`src/rtl/chime_ctrl_if.sv`:
```
`timescale 1ns/1ps
`default_nettype none
// ============================================================================
//  chime_ctrl_if : request/completion handshake to the beep engine
//  Revision 1.0
// ============================================================================
interface chime_ctrl_if;
    logic       beep_start;
    logic [4:0] beep_count;
    logic       buzz_done;

    modport master (output beep_start, output beep_count, input buzz_done);
    modport slave  (input beep_start, input beep_count, output buzz_done);
endinterface
`default_nettype wire

```
`src/rtl/chime_ctrl.sv`:
```
`timescale 1ns/1ps
`default_nettype none
// ============================================================================
//  chime_ctrl : hourly chime and alarm sequencer driving a beep engine
//  Revision 1.0
// ============================================================================
module chime_ctrl #(
    parameter int BURST_ALARM = 4,
    parameter int ALARM_SECS  = 60,
    parameter int WDOG_SECS   = 15
) (
    input  wire logic       clk,
    input  wire logic       rst,
    input  wire logic       tick_1s,
    input  wire logic [7:0] hour_bcd,
    input  wire logic [7:0] min_bcd,
    input  wire logic [7:0] sec_bcd,
    input  wire logic       chime_en,
    input  wire logic       alarm_en,
    input  wire logic [7:0] alarm_hour,
    input  wire logic [7:0] alarm_min,
    input  wire logic       stop,
    chime_ctrl_if.master    beep,
    output logic            busy,
    output logic            alarm_active
);

    localparam int         AW          = $clog2(ALARM_SECS + 1);
    localparam int         WW          = $clog2(WDOG_SECS + 1);
    localparam logic [4:0] ALARM_COUNT = 5'(BURST_ALARM);

    typedef enum logic [1:0] {
        IDLE  = 2'd0,
        START = 2'd1,
        WAIT  = 2'd2,
        GAP   = 2'd3
    } state_t;

    state_t        state;
    state_t        state_next;
    logic [4:0]    count_q;
    logic [AW-1:0] alarm_secs;
    logic [WW-1:0] wd_cnt;
    logic          pending;

    logic [4:0]    hour_bin;
    logic [4:0]    chime_count;
    logic          chime_trig;
    logic          alarm_trig;
    logic          stop_hit;
    logic          expire;
    logic          alarm_hold;
    logic          wd_fire;
    logic          load;
    logic [4:0]    load_val;
    logic          take_pending;

    always_comb begin
        hour_bin = 5'(hour_bcd[5:4]) * 5'd10 + 5'(hour_bcd[3:0]);
        if (hour_bin == 5'd0)
            chime_count = 5'd12;
        else if (hour_bin > 5'd12)
            chime_count = hour_bin - 5'd12;
        else
            chime_count = hour_bin;
    end

    assign chime_trig = tick_1s & chime_en & (min_bcd == 8'h00) & (sec_bcd == 8'h00);
    assign alarm_trig = tick_1s & alarm_en & (hour_bcd == alarm_hour)
                      & (min_bcd == alarm_min) & (sec_bcd == 8'h00);
    assign stop_hit   = stop & alarm_active;
    assign expire     = tick_1s & alarm_active & (alarm_secs == AW'(ALARM_SECS - 1));
    // Whether the alarm ring period is still running after this edge
    assign alarm_hold = alarm_trig | (alarm_active & ~stop & ~expire);
    assign wd_fire    = (state == WAIT) & tick_1s & ~beep.buzz_done
                      & (wd_cnt == WW'(WDOG_SECS - 1));

    always_comb begin
        state_next   = state;
        load         = 1'b0;
        load_val     = chime_count;
        take_pending = 1'b0;
        case (state)
            IDLE: begin
                if (alarm_trig) begin
                    state_next = START;
                    load       = 1'b1;
                    load_val   = ALARM_COUNT;
                end else if (chime_trig) begin
                    state_next = START;
                    load       = 1'b1;
                end
            end
            START: state_next = WAIT;
            WAIT: begin
                if (beep.buzz_done) begin
                    if (pending && alarm_hold) begin
                        state_next   = START;
                        load         = 1'b1;
                        load_val     = ALARM_COUNT;
                        take_pending = 1'b1;
                    end else if (alarm_hold) begin
                        state_next = GAP;
                    end else begin
                        state_next = IDLE;
                    end
                end else if (wd_fire) begin
                    state_next = IDLE;
                end
            end
            GAP: begin
                if (!alarm_hold)
                    state_next = IDLE;
                else if (tick_1s)
                    state_next = START;
            end
            default: state_next = IDLE;
        endcase
    end

    always_ff @(posedge clk or negedge rst) begin
        if (!rst)
            state <= IDLE;
        else
            state <= state_next;
    end

    always_ff @(posedge clk or negedge rst) begin
        if (!rst) begin
            count_q      <= 5'd0;
            alarm_active <= 1'b0;
            alarm_secs   <= '0;
            wd_cnt       <= '0;
            pending      <= 1'b0;
        end else begin
            if (load)
                count_q <= load_val;

            if (state != WAIT)
                wd_cnt <= '0;
            else if (tick_1s)
                wd_cnt <= wd_cnt + WW'(1);

            if (take_pending)
                pending <= 1'b0;

            // A watchdog abort outranks everything, including a fresh alarm
            if (wd_fire || stop_hit) begin
                alarm_active <= 1'b0;
                pending      <= 1'b0;
            end else if (alarm_trig) begin
                alarm_active <= 1'b1;
                alarm_secs   <= '0;
                if ((state == START || state == WAIT) && !alarm_active)
                    pending <= 1'b1;
            end else if (alarm_active && tick_1s) begin
                alarm_secs <= alarm_secs + AW'(1);
                if (expire)
                    alarm_active <= 1'b0;
            end
        end
    end

    assign beep.beep_start = (state == START);
    assign beep.beep_count = count_q;
    assign busy            = (state != IDLE);

endmodule
`default_nettype wire

```
`src/flat_wrapper.sv`:
```
// flat-port wrapper written by rule: the top's interface ports become plain ports
module chime_ctrl_flat 
#(
    parameter int BURST_ALARM = 4,
    parameter int ALARM_SECS  = 60,
    parameter int WDOG_SECS   = 15
)
  (clk, rst, tick_1s, hour_bcd, min_bcd, sec_bcd, chime_en, alarm_en, alarm_hour, alarm_min, stop, busy, alarm_active, beep_beep_start, beep_beep_count, beep_buzz_done);
  chime_ctrl_if beep_i ();
  input  wire logic clk;
  input  wire logic rst;
  input  wire logic tick_1s;
  input  wire logic [7:0] hour_bcd;
  input  wire logic [7:0] min_bcd;
  input  wire logic [7:0] sec_bcd;
  input  wire logic chime_en;
  input  wire logic alarm_en;
  input  wire logic [7:0] alarm_hour;
  input  wire logic [7:0] alarm_min;
  input  wire logic stop;
  output logic busy;
  output logic alarm_active;
  output wire logic [$bits(beep_i.beep_start)-1:0] beep_beep_start;
  output wire logic [$bits(beep_i.beep_count)-1:0] beep_beep_count;
  input wire logic [$bits(beep_i.buzz_done)-1:0] beep_buzz_done;
  assign beep_beep_start = beep_i.beep_start;
  assign beep_beep_count = beep_i.beep_count;
  assign beep_i.buzz_done = beep_buzz_done;
  chime_ctrl #(.BURST_ALARM(BURST_ALARM), .ALARM_SECS(ALARM_SECS), .WDOG_SECS(WDOG_SECS)) u_core (.clk(clk), .rst(rst), .tick_1s(tick_1s), .hour_bcd(hour_bcd), .min_bcd(min_bcd), .sec_bcd(sec_bcd), .chime_en(chime_en), .alarm_en(alarm_en), .alarm_hour(alarm_hour), .alarm_min(alarm_min), .stop(stop), .beep(beep_i), .busy(busy), .alarm_active(alarm_active));
endmodule
```
`config.mk`:
```
export PLATFORM = asap7
export DESIGN_NAME = chime_ctrl_flat
export DESIGN_NICKNAME = d
export VERILOG_FILES = /design/src/rtl/chime_ctrl_if.sv /design/src/rtl/chime_ctrl.sv /design/src/flat_wrapper.sv
export SDC_FILE = /design/constraint.sdc
export NUM_CORES = 1
export LEC_CHECK = 0
export ABC_AREA = 1
export BUFFER_PORTS_ARGS = -buffer_cell BUFx2_ASAP7_75t_R
export CORE_UTILIZATION = 60
export CORNER = TC
export DETAILED_ROUTE_END_ITERATION = 6
export PLACE_DENSITY = 0.95
export SYNTH_ARGS = -nofsm -noshare
export SYNTH_HDL_FRONTEND = slang
export SYNTH_SLANG_ARGS = --single-unit
```
`constraint.sdc`:
```
# times in ps, capacitances in fF
create_clock -name clk -period 420 [get_ports clk]
set_clock_uncertainty 15 [all_clocks]
set_input_delay 42 -clock clk [delete_from_list [all_inputs] [get_ports clk]]
set_output_delay 42 -clock clk [all_outputs]
set_load 5 [all_outputs]
```
`asap7_excerpts/config.mk`:
```
# From asap7/config.mk (excerpt)
# The design's config.mk overrides what is set with ?=.
export DONT_USE_CELLS          = *x1p*_ASAP7* *xp*_ASAP7*
export DONT_USE_CELLS          += SDF* ICG*
export PLACE_DENSITY ?= 0.60
export MIN_ROUTING_LAYER       ?= M2
export MIN_CLK_ROUTING_LAYER   ?= M4
export MAX_ROUTING_LAYER       ?= M7
```
`asap7_excerpts/tech.lef`:
```
# From asap7/lef/asap7_tech_1x_201209.lef (excerpt)
LAYER M1
  TYPE ROUTING ;
  DIRECTION VERTICAL ;
  PITCH 0.036 ;
  WIDTH 0.018 ;
END M1
LAYER M2
  TYPE ROUTING ;
  DIRECTION HORIZONTAL ;
  WIDTH 0.018 ;
  PITCH 0.045 0.036 ;
END M2
LAYER M3
  TYPE ROUTING ;
  DIRECTION VERTICAL ;
  PITCH 0.036 ;
  WIDTH 0.018 ;
END M3
LAYER M4
  TYPE ROUTING ;
  DIRECTION HORIZONTAL ;
  PITCH 0.048 ;
  WIDTH 0.024 ;
END M4
LAYER M5
  TYPE ROUTING ;
  DIRECTION VERTICAL ;
  PITCH 0.048 ;
  WIDTH 0.024 ;
END M5
LAYER M6
  TYPE ROUTING ;
  DIRECTION HORIZONTAL ;
  PITCH 0.064 ;
  WIDTH 0.032 ;
END M6
LAYER M7
  TYPE ROUTING ;
  DIRECTION VERTICAL ;
  PITCH 0.064 ;
  WIDTH 0.032 ;
  TYPE ROUTING ;
  DIRECTION VERTICAL ;
END M7
# From asap7/lef/asap7sc7p5t_28_R_1x_220121a.lef (excerpt)
SITE asap7sc7p5t
  CLASS CORE ;
  SIZE 0.054 BY 0.270 ;
END asap7sc7p5t
```
`asap7_excerpts/setRC.tcl`:
```
# From asap7/setRC.tcl (excerpt)
# Resistance in kohm and capacitance in fF, per um of wire. Final timing uses extracted values instead.
set_layer_rc -layer M2 -resistance 4.62311E-02 -capacitance 1.84542E-01
set_layer_rc -layer M3 -resistance 3.63251E-02 -capacitance 1.53955E-01
set_layer_rc -layer M4 -resistance 2.03083E-02 -capacitance 1.89434E-01
set_layer_rc -layer M5 -resistance 1.93005E-02 -capacitance 1.71593E-01
set_layer_rc -layer M6 -resistance 1.18619E-02 -capacitance 1.76146E-01
set_layer_rc -layer M7 -resistance 1.25311E-02 -capacitance 1.47030E-01
set_wire_rc -signal -resistance 3.23151E-02 -capacitance 1.73323E-01
set_wire_rc -clock -resistance 5.13971E-02 -capacitance 1.44549E-01
```
`asap7_excerpts/cells.lib`:
```
/* An excerpt, not the whole library; the values are those that the flow read. Cells: for some kinds
   of gate, the type with the most total area after synthesis. It also covers part of the worst
   setup path after layout. Some of that path's arcs have their delay table, in full. Where several
   tables fit an arc's edges, the slowest sets its delay; tables that set no delay on this path are
   left out. The other tables are samples, cut to their first index points. All files have the units
   and conditions of the first. Other cells, attributes and tables are omitted. */
/* asap7/lib/NLDM/asap7sc7p5t_INVBUF_RVT_TT_nldm_220122.lib.gz */
library (asap7sc7p5t_INVBUF_RVT_TT_nldm_211120) {
  delay_model : table_lookup;
  capacitive_load_unit (1,ff);
  leakage_power_unit : "1pW";
  time_unit : "1ps";
  voltage_unit : "1V";
  nom_temperature : 25;
  nom_voltage : 0.7;
  operating_conditions (PVT_0P7V_25C) {
    process : 1;
    temperature : 25;
    voltage : 0.7;
  }
  cell (INVx1_ASAP7_75t_R) {
    area : 0.04374;
    leakage_power () {
      value : 51.1588;
    }
    pin (Y) {
      direction : output;
      function : "!A";
    }
    pin (A) {
      direction : input;
      capacitance : 0.619928;
      rise_capacitance : 0.619928;
      fall_capacitance : 0.619647;
    }
  }
}
/* asap7/lib/NLDM/asap7sc7p5t_OA_RVT_TT_nldm_211120.lib.gz */
library (asap7sc7p5t_OA_RVT_TT_nldm_211120) {
  lu_table_template (delay_template_7x7_x1) {
    variable_1 : input_net_transition;
    variable_2 : total_output_net_capacitance;
  }
  cell (OAI21x1_ASAP7_75t_R) {
    area : 0.11664;
    pin (Y) {
      direction : output;
      function : "(!A1 * !A2) + (!B)";
      timing () {
        related_pin : "B";
        timing_sense : negative_unate;
        timing_type : combinational;
        when : "(!A1 * A2)";
        cell_rise (delay_template_7x7_x1) {
          index_1 ("5, 10, 20, 40, 80, 160, 320");
          index_2 ("0.72, 1.44, 2.88, 5.76, 11.52, 23.04, 46.08");
          values ( \
            "5.88369, 7.38164, 10.3578, 16.1743, 27.6714, 50.6539, 96.2304", \
            "7.60253, 9.22537, 12.1412, 17.976, 29.5605, 52.441, 97.9558", \
            "10.0604, 12.2765, 15.8883, 21.7398, 33.3176, 56.1454, 101.611", \
            "13.3827, 16.5399, 21.5145, 29.0774, 40.9278, 63.4128, 109.339", \
            "17.9001, 22.2885, 29.1687, 39.7426, 55.1024, 79.0053, 123.973", \
            "23.9921, 30.0369, 39.4875, 54.3169, 75.889, 107.361, 154.853", \
            "32.6278, 40.5544, 53.4187, 73.6242, 103.975, 147.918, 211.22" \
          );
        }
      }
    }
    pin (A1) {
      direction : input;
      capacitance : 1.1124;
      rise_capacitance : 1.1124;
      fall_capacitance : 1.09705;
    }
    pin (A2) {
      direction : input;
      capacitance : 0.952497;
      rise_capacitance : 0.952497;
      fall_capacitance : 0.952422;
    }
    pin (B) {
      direction : input;
      capacitance : 1.25069;
      rise_capacitance : 1.24855;
      fall_capacitance : 1.25069;
    }
  }
}
/* asap7/lib/NLDM/asap7sc7p5t_SEQ_RVT_TT_nldm_220123.lib */
library (asap7sc7p5t_SEQ_RVT_TT_nldm_220123) {
  lu_table_template (delay_template_7x7) {
    variable_1 : input_net_transition;
    variable_2 : total_output_net_capacitance;
  }
  power_lut_template (passive_power_template_7x1) {
    variable_1 : input_transition_time;
  }
  cell (DFFASRHQNx1_ASAP7_75t_R) {
    area : 0.37908;
    leakage_power () {
      value : 288.555;
    }
    pin (QN) {
      direction : output;
      function : "IQN";
      timing () {
        related_pin : "CLK";
        timing_sense : non_unate;
        timing_type : rising_edge;
        cell_fall (delay_template_7x7) {
          index_1 ("5, 10, 20, 40, 80, 160, 320");
          index_2 ("0.72, 1.44, 2.88, 5.76, 11.52, 23.04, 46.08");
          values ( \
            "52.3163, 58.133, 67.2161, 80.6453, 102.26, 141.037, 216.121", \
            "54.0278, 59.8579, 68.9454, 82.3745, 103.994, 142.767, 217.848", \
            "57.3852, 63.2169, 72.3062, 85.7377, 107.359, 146.133, 221.215", \
            "63.0432, 68.8819, 77.9739, 91.4094, 113.046, 151.79, 226.828", \
            "71.2421, 77.1001, 86.1947, 99.6339, 121.274, 160.028, 235.072", \
            "82.509, 88.3227, 97.4044, 110.844, 132.466, 171.227, 246.26", \
            "97.6352, 103.419, 112.47, 125.896, 147.549, 186.348, 261.403" \
          );
        }
      }
    }
    pin (CLK) {
      direction : input;
      capacitance : 0.462899;
      rise_capacitance : 0.462899;
      fall_capacitance : 0.461096;
      internal_power () {
        when : "(!D * !RESETN * !SETN * !QN)";
        rise_power (passive_power_template_7x1) {
          index_1 ("5, 10, 20");
          values ( \
            "0.267014, 0.264108, 0.259228" \
          );
        }
      }
    }
    pin (D) {
      direction : input;
      capacitance : 0.561679;
      rise_capacitance : 0.561679;
      fall_capacitance : 0.558755;
    }
    pin (RESETN) {
      direction : input;
      capacitance : 0.73979;
      rise_capacitance : 0.73979;
      fall_capacitance : 0.737324;
    }
    pin (SETN) {
      direction : input;
      capacitance : 1.07945;
      rise_capacitance : 1.07724;
      fall_capacitance : 1.07945;
    }
    ff (IQN,IQNN) {
      clear : "!SETN";
      clocked_on : "CLK";
      next_state : "!D";
      preset : "!RESETN";
    }
  }
}
/* asap7/lib/NLDM/asap7sc7p5t_SIMPLE_RVT_TT_nldm_211120.lib.gz */
library (asap7sc7p5t_SIMPLE_RVT_TT_nldm_211120) {
  lu_table_template (delay_template_7x7_x1) {
    variable_1 : input_net_transition;
    variable_2 : total_output_net_capacitance;
  }
  cell (AND3x1_ASAP7_75t_R) {
    area : 0.08748;
    pin (Y) {
      direction : output;
      function : "(A * B * C)";
      timing () {
        related_pin : "A";
        timing_sense : positive_unate;
        timing_type : combinational;
        cell_rise (delay_template_7x7_x1) {
          index_1 ("5, 10, 20, 40, 80, 160, 320");
          index_2 ("0.72, 1.44, 2.88, 5.76, 11.52, 23.04, 46.08");
          values ( \
            "21.9032, 25.6856, 32.1542, 43.9193, 66.7778, 112.209, 202.934", \
            "23.199, 27.0287, 33.423, 45.264, 68.1175, 113.545, 204.27", \
            "26.0651, 29.7847, 36.242, 48.0587, 70.9473, 116.391, 207.117", \
            "30.938, 34.7693, 41.3084, 53.1461, 75.9972, 121.454, 212.187", \
            "37.527, 41.366, 47.9587, 60.032, 83.1851, 128.678, 219.423", \
            "46.8281, 50.8046, 57.4809, 69.4922, 92.6312, 138.593, 229.408", \
            "59.5596, 63.9331, 70.9588, 83.0421, 106.127, 151.84, 243.007" \
          );
        }
      }
    }
    pin (A) {
      direction : input;
      capacitance : 0.589755;
      rise_capacitance : 0.589102;
      fall_capacitance : 0.589755;
    }
    pin (B) {
      direction : input;
      capacitance : 0.553015;
      rise_capacitance : 0.553015;
      fall_capacitance : 0.541101;
    }
    pin (C) {
      direction : input;
      capacitance : 0.55229;
      rise_capacitance : 0.55229;
      fall_capacitance : 0.539277;
    }
  }
  cell (NAND2x1_ASAP7_75t_R) {
    area : 0.08748;
    leakage_power () {
      value : 91.2355;
    }
    pin (Y) {
      direction : output;
      function : "(!A) + (!B)";
    }
    pin (A) {
      direction : input;
      capacitance : 0.990183;
      rise_capacitance : 0.990183;
      fall_capacitance : 0.953971;
    }
    pin (B) {
      direction : input;
      capacitance : 0.990331;
      rise_capacitance : 0.988843;
      fall_capacitance : 0.990331;
    }
  }
  cell (NOR2x1_ASAP7_75t_R) {
    area : 0.08748;
    leakage_power () {
      value : 82.0628;
    }
    pin (Y) {
      direction : output;
      function : "(!A * !B)";
    }
    pin (A) {
      direction : input;
      capacitance : 1.00136;
      rise_capacitance : 0.963743;
      fall_capacitance : 1.00136;
    }
    pin (B) {
      direction : input;
      capacitance : 1.01718;
      rise_capacitance : 1.01718;
      fall_capacitance : 1.01471;
    }
  }
}
```
==> Word level (Yosys, flattened, before mapping) <==
Cells that the tools add are included.
{ "word_totals": {"ff_bits": 19, "input_bits": 47, "out_inout_bits": 8, "wordCells": 94} }
{ "classes": {"n_addsub": 4, "n_mul": 1, "n_lt_le_gt_ge": 1, "n_eq_ne": 11, "muxes": 33, "bitwise": 20, "n_reduce_logical": 18} }
{ "ops": {"columns": ["cell", "n"], "rows": [
  ["5-bit two-way mux", 5],
  ["8-bit equality test", 2],
  ["8-bit logical NOT", 2],
  ["2-bit two-way mux", 8],
  ["1-bit AND", 15],
  ["1-bit two-way mux", 13],
  ["6-bit two-way mux", 2],
  ["5-bit one-hot mux with 2 select lines", 1],
  ["4-bit two-way mux", 2],
  ["2-bit one-hot mux with 4 select lines", 1],
  ["6-bit by 1-bit adder with 6-bit output, second input constant", 1],
  ["6-bit equality test, second input constant", 1],
  ["2-bit nonzero test", 3],
  ["3-bit nonzero test", 2],
  ["5-bit by 4-bit adder with 5-bit output", 1],
  ["5-bit by 4-bit greater-than comparator with 1-bit output, second input constant", 1],
  ["5-bit logical NOT", 1],
  ["5-bit by 4-bit subtractor with 5-bit output, second input constant", 1],
  ["4-bit by 1-bit adder with 4-bit output, second input constant", 1],
  ["2-bit equality test, second input constant", 2],
  ["4-bit equality test, second input constant", 1],
  ["2-bit by 3-bit multiplier with 4-bit output, second input constant", 1],
  ["1-bit NOT", 4],
  ["2-bit AND reduction", 2],
  ["other kinds (12)", 15]
]} }

==> Logic depth before layout (Yosys ltp) <==
{ "depth": {"ltp_word": 13, "ltp_mapped": 12, "mapped_depth_nobuf": 12} }

==> Worst setup path before layout <==
Ideal clock, no wire load.
{ "synth_timing": {"path_kind": "in2reg", "from": "input hour_bcd[4]", "to": "register u_core.count_q[3], in the netlist u_core.beep.beep_count[3]", "setup_time_ps": 26.9, "t_arrival_ps": 252.1, "t_required_ps": 378.1, "slack_ps": 125.9, "stages": 10, "n_path_buf": 0, "cell_sequence": "AND2x2 FAx1 FAx1 INVx1 OR2x2 NOR2x1 INVx1 AO32x1 NAND2x1 OAI21x1"} }
{ "synth_via": {"elab_chain_cells": 9, "word_cells_on_any_way": 21, "cone_classes": "add/sub (2); mul (1); order compare (1); eq/ne (1); mux (10); bitwise (4); reduce/logical (2)"} }
{ "synth_rtl": {"columns": ["item", "line_no", "text"], "rows": [
  ["start: declaration", "flat_wrapper.sv:13", "input wire logic [7:0] hour_bcd;"],
  ["parallel branches: the longest is 9 deep, another holds 5-bit by 4-bit adder with 5-bit output", null, null],
  ["end signal: assignment", "chime_ctrl.sv:137", "count_q <= load_val;"],
  ["end: declaration", "chime_ctrl.sv:41", "logic [4:0] count_q;"]
]} }
Several ways; the timed one is not identified.
A chain may end at the register's enable or synchronous reset.

==> Worst setup path after layout <==
{ "layout_timing": {"from": "register u_core.state[1]", "to": "register u_core.alarm_secs[5]"} }
{ "layout_via": {"elab_chain_cells": 7} }
{ "layout_rtl": {"columns": ["item", "line_no", "text"], "rows": [
  ["start: declaration", "chime_ctrl.sv:39", "state_t state;"],
  ["start signal: assignment", "chime_ctrl.sv:125", "state <= state_next;"],
  ["2-bit equality test", "chime_ctrl.sv:75", "assign wd_fire = (state == WAIT) & tick_1s & ~beep.buzz_done"],
  ["1-bit AND (2 in a row)", "chime_ctrl.sv:75", null],
  ["1-bit AND", "chime_ctrl.sv:76", "& (wd_cnt == WW'(WDOG_SECS - 1));"],
  ["1-bit logical OR", "chime_ctrl.sv:148", "if (wd_fire || stop_hit) begin"],
  ["1-bit NOT (no source line)", null, null],
  ["2-bit AND reduction (no source line)", null, null],
  ["end signal: assignment", "chime_ctrl.sv:157", "alarm_secs <= alarm_secs + AW'(1);"],
  ["end: declaration", "chime_ctrl.sv:42", "logic [AW-1:0] alarm_secs;"]
]} }
No other way between the ends.

==> The excerpt's cells in the synthesized netlist <==
{ "synth_cells_by_type": {"columns": ["cell", "n", "area_um2"], "rows": [
  ["DFFASRHQNx1", 19, 7.203],
  ["NAND2x1", 47, 4.112],
  ["NOR2x1", 30, 2.624],
  ["INVx1", 52, 2.274],
  ["OAI21x1", 14, 1.633],
  ["AND3x1", 12, 1.050],
  ["other types (27)", 106, 13.253],
  ["total", 280, 32.149]
]} }

==> Worst setup path after layout, arc by arc <==
With extracted wires. A load is pins plus wire; the timer also models wire resistance, so a delay can differ from the table's value at that load.
{ "layout_launch": {"path_kind": "reg2reg", "launch_clock_arrival_ps": 45.1} }
{ "layout_arcs": {"columns": ["cell", "arc", "edge_in_out", "input_wire_delay_ps", "in_slew_ps", "load_cap_fF", "cell_delay_ps", "t_out_ps"], "rows": [
  ["DFFASRHQNx1", "CLK->QN", "rise->fall", 0.0, 31.5, 3.40, 77.9, 123.0],
  ["INVx1", "A->Y", "fall->rise", 0.2, 42.3, 3.25, 30.3, 153.4],
  ["AND3x1", "A->Y", "rise->rise", 0.1, 37.7, 1.27, 33.2, 186.8],
  ["AO32x1", "A1->Y", "rise->rise", 0.1, 18.1, 4.78, 43.9, 230.7],
  ["AOI21x1", "B->Y", "rise->fall", 0.8, 49.7, 6.03, 34.8, 266.3],
  ["INVx4", "A->Y", "fall->rise", 0.8, 47.0, 7.67, 23.9, 291.0],
  ["NAND2x1", "B->Y", "rise->fall", 0.8, 29.6, 1.44, 14.9, 306.7],
  ["OAI21x1", "B->Y", "fall->rise", 0.2, 17.3, 0.65, 9.2, 316.0]
]} }
{ "layout_capture": {"t_arrival_ps": 316.1, "t_required_ps": 435.8, "slack_ps": 119.7} }

==> results.cfg <==
[power]
max-vdd-ir-drop_mv = 1.52
seq_power_share_pct = 30.8
power_switching_uw = 100
power_density_mw_per_mm2 = 5860
p_leak_nw = 27.5
p_int_uw = 126
p_comb_share_pct = 57.8
netSwitchingFraction_pct = 44.3
p_clk_share_pct = 11.4

[logic_synthesis]
ys_seq_area_share_pct = 22.4
syn_inst = 280
yosysUniqueCellTypes = 33
synth.top_cell.area_share_pct = 22.4
syn_area_sq_um = 32.1
syn_area_per_cell_sq_um = 0.115
synthArstFlopShare_pct = 100
synth.area.top_cells = DFFASRHQNx1, NAND2x1, NOR2x1
ys_warn_count = 1
synth-main-ff-cell = DFFASRHQNx1
ys_ff_latch = 19
yosysTopAreaCell = DFFASRHQNx1

[worst_setup_path]
start_kind = flip-flop
reg2reg_slack_ps = 120
worstPathArrival_ps = 316
path_max_fanout = 7
r2r_cells = 7
rr_endpoint = u_core.alarm_secs[5]$_DFFE_PN0P_
r2r-start = u_core.state[1]$_DFFE_PN0P_
endpoint_kind = flip-flop
cp_data_required_time_ps = 436
path_class = flip-flop to flip-flop

[floorplan]
placementRows = 26
fp.dieArea_sq_um = 86.8
design.core.area_sq_um = 51.2
ioPinCount = 55
die_x_microns = 9.32
initial_core_util_pct = 62.8
die_h_microns = 9.32

[sta]
fin_tns_setup_ps = 0
hold_slack_ps = -0.221
rsz0062_at_grt = false
worstMarginPinSlew_ps = 106
post-route-min-period_ps = 300
fin_crit_sh_pct = 71.5
slew_headroom_pct = 66.8
slew_violations = 0
fmax_mhz = 3330
hold_viol = 1
setup_viol_count_final = 0

[clock_network]
htreeDepth = 1
cts-root-buf = BUFx2
clk_latency_ps = 46
cts_tree = built
ctsLongestPathBuffers = 2
cts_sinks = 19
ctsResizeCount = 0
hold_buffers = 1
cts_setup_buffers = 0
numCtsBuffers = 3
clkSlewWorstSetupHoldPaths_ps = 32

[cells_and_area]
diodes = 0
finalNetCount = 406
areaGrowthSynthToFinish_pct = 20.3
regArea_sq_um = 7.20
multi_input_area_sq_um = 22.1
utilization_pct = 75.6
drive_above_1_share_pct = 32.9
final.fill_count = 284

[global_routing]
overflow = 0
grt_pass1_vias = 2459
grt_pass1_wl_microns = 1000
grtUsageTotal_pct = 8.75
grt_max_degree = 20

[route]
dr.pass1.iters = 4
first_iter_violations = 26
wire_per_inst_microns = 1.41
remaining_drc_errors = 0
antenna_left = 0
wl_m2_microns = 184
postRouteWirelength_microns = 574
num_vias = 2372
drt-vias-per-instance = 5.81
m3_wirelength_microns = 310
wl_m4_microns = 47

[placement]
gp_congestion = 0.522
hpwl_microns = 523
io_buffers = 54

[run]
maxCapViolations = 0

[status]
violations = negative hold slack
status = finished, violations left

[hold_path]
hp-class = input port to async pin
==> Yosys cell counts, types with 5 or more instances <==
library cell and instances:
AND2x2 13, AND3x1 12, AND4x1 5, AO21x1 10, AOI21x1 11, DFFASRHQNx1 19
INVx1 52, NAND2x1 47, NAND2x2 6, NAND3x1 5, NOR2x1 30, OAI21x1 14
XNOR2x2 13, XOR2x2 8
==> through the flow <==
step,setup slack (ps),power [mW],std cells,instance area [sq um],hold slack (ps)
finish,120,0.227,408,38.7,-0.221
global route,109,0.235,408,38.7,1.41
CTS,122,0.227,408,38.7,1.23
detailed placement,77.7,0.202,403,38.3,41.5
global placement,87.0,0.200,403,38.3,41.4
floorplan,126,0.178,298,32.9,5.84
==> flip-flops by register name, indices dropped and copies added (netlist names) <==
name,count
u_core.wd_cnt,4
u_core.pending,1
u_core.state,2
u_core.beep.beep_count,5
u_core.alarm_active,1
u_core.alarm_secs,6
==> layout make-up <==
cell class	count	share of cell area, %
multi-input combinational	201	57.1
sequential	19	18.6
timing repair buffer	55	10.4
inverter	58	7.05
tap	52	3.92
tie	19	2.15
clock buffer	4	0.754
==> worst max-delay path, stage by stage (launching register included) <==
cell,delay (ps)
DFFASRHQNx1,78
INVx1,30
AND3x1,33
AO32x1,44
AOI21x1,35
INVx4,24
NAND2x1,15
OAI21x1,9
==> worst max path at each step <==
stage                                           start                                     to  slack [ps]  cells past startpoint
after global placement                    hour_bcd[4]  u_core.beep.beep_count[3]$_DFFE_PN0P_          87                      9
after floorplan                           hour_bcd[4]  u_core.beep.beep_count[3]$_DFFE_PN0P_         126                     10
after detailed placement                  hour_bcd[4]  u_core.beep.beep_count[3]$_DFFE_PN0P_          78                     11
after global routing      u_core.state[1]$_DFFE_PN0P_       u_core.alarm_secs[2]$_DFFE_PN0P_         109                      7
final                     u_core.state[1]$_DFFE_PN0P_       u_core.alarm_secs[5]$_DFFE_PN0P_         120                      7
after CTS                 u_core.state[1]$_DFFE_PN0P_       u_core.alarm_secs[4]$_DFFE_PN0P_         122                      7
==> power groups by stage <==
stage          clock network, mW  registers [mW]  logic [mW]
2_1_floorplan                  0          0.0699       0.108
3_3_place_gp                   0          0.0710       0.129
3_5_place_dp                   0          0.0715       0.131
4_1_cts                   0.0263          0.0699       0.131
5_1_grt                   0.0275          0.0710       0.137
6_report                  0.0259          0.0699       0.131
==> per-layer routing <==
layer	vias to the layer above	part of all wire [%]	global-route usage (%)
M6	0	0	0
M7	-	0	0
M2	1218	32	16.7
M3	125	54	20.0
M4	36	8.2	1.97
M5	0	5.6	3.52
M1	993	-	-
==> cells in the final DEF, fill, tap and decap left out, types with 5 or more instances in the layout <==
master,n
AND2x2,13
AND3x1,12
AND4x1,5
AO21x1,10
AOI21x1,11
BUFx2,59
DFFASRHQNx1,19
INVx1,52
NAND2x1,47
NAND2x2,6
NAND3x1,5
NOR2x1,30
OAI21x1,14
TIEHIx1,19
XNOR2x2,13
XOR2x2,8
==> cell families (layout without fill, tap and decap cells) <==
kind of cell / Yosys count / in the layout / share of synthesized area, %
compound gates: 42 / 42 / 14.6
xor+xnor: 21 / 21 / 10.5
fa+ha+maj: 2 / 2 / 1.27
buf+inv: 59 / 117 / 8.71
flops: 19 / 19 / 22.4
other cells: 1 / 19 / 0.136
simple gates: 136 / 136 / 42.4
No activity file was read; power rests on OpenSTA's default activity.
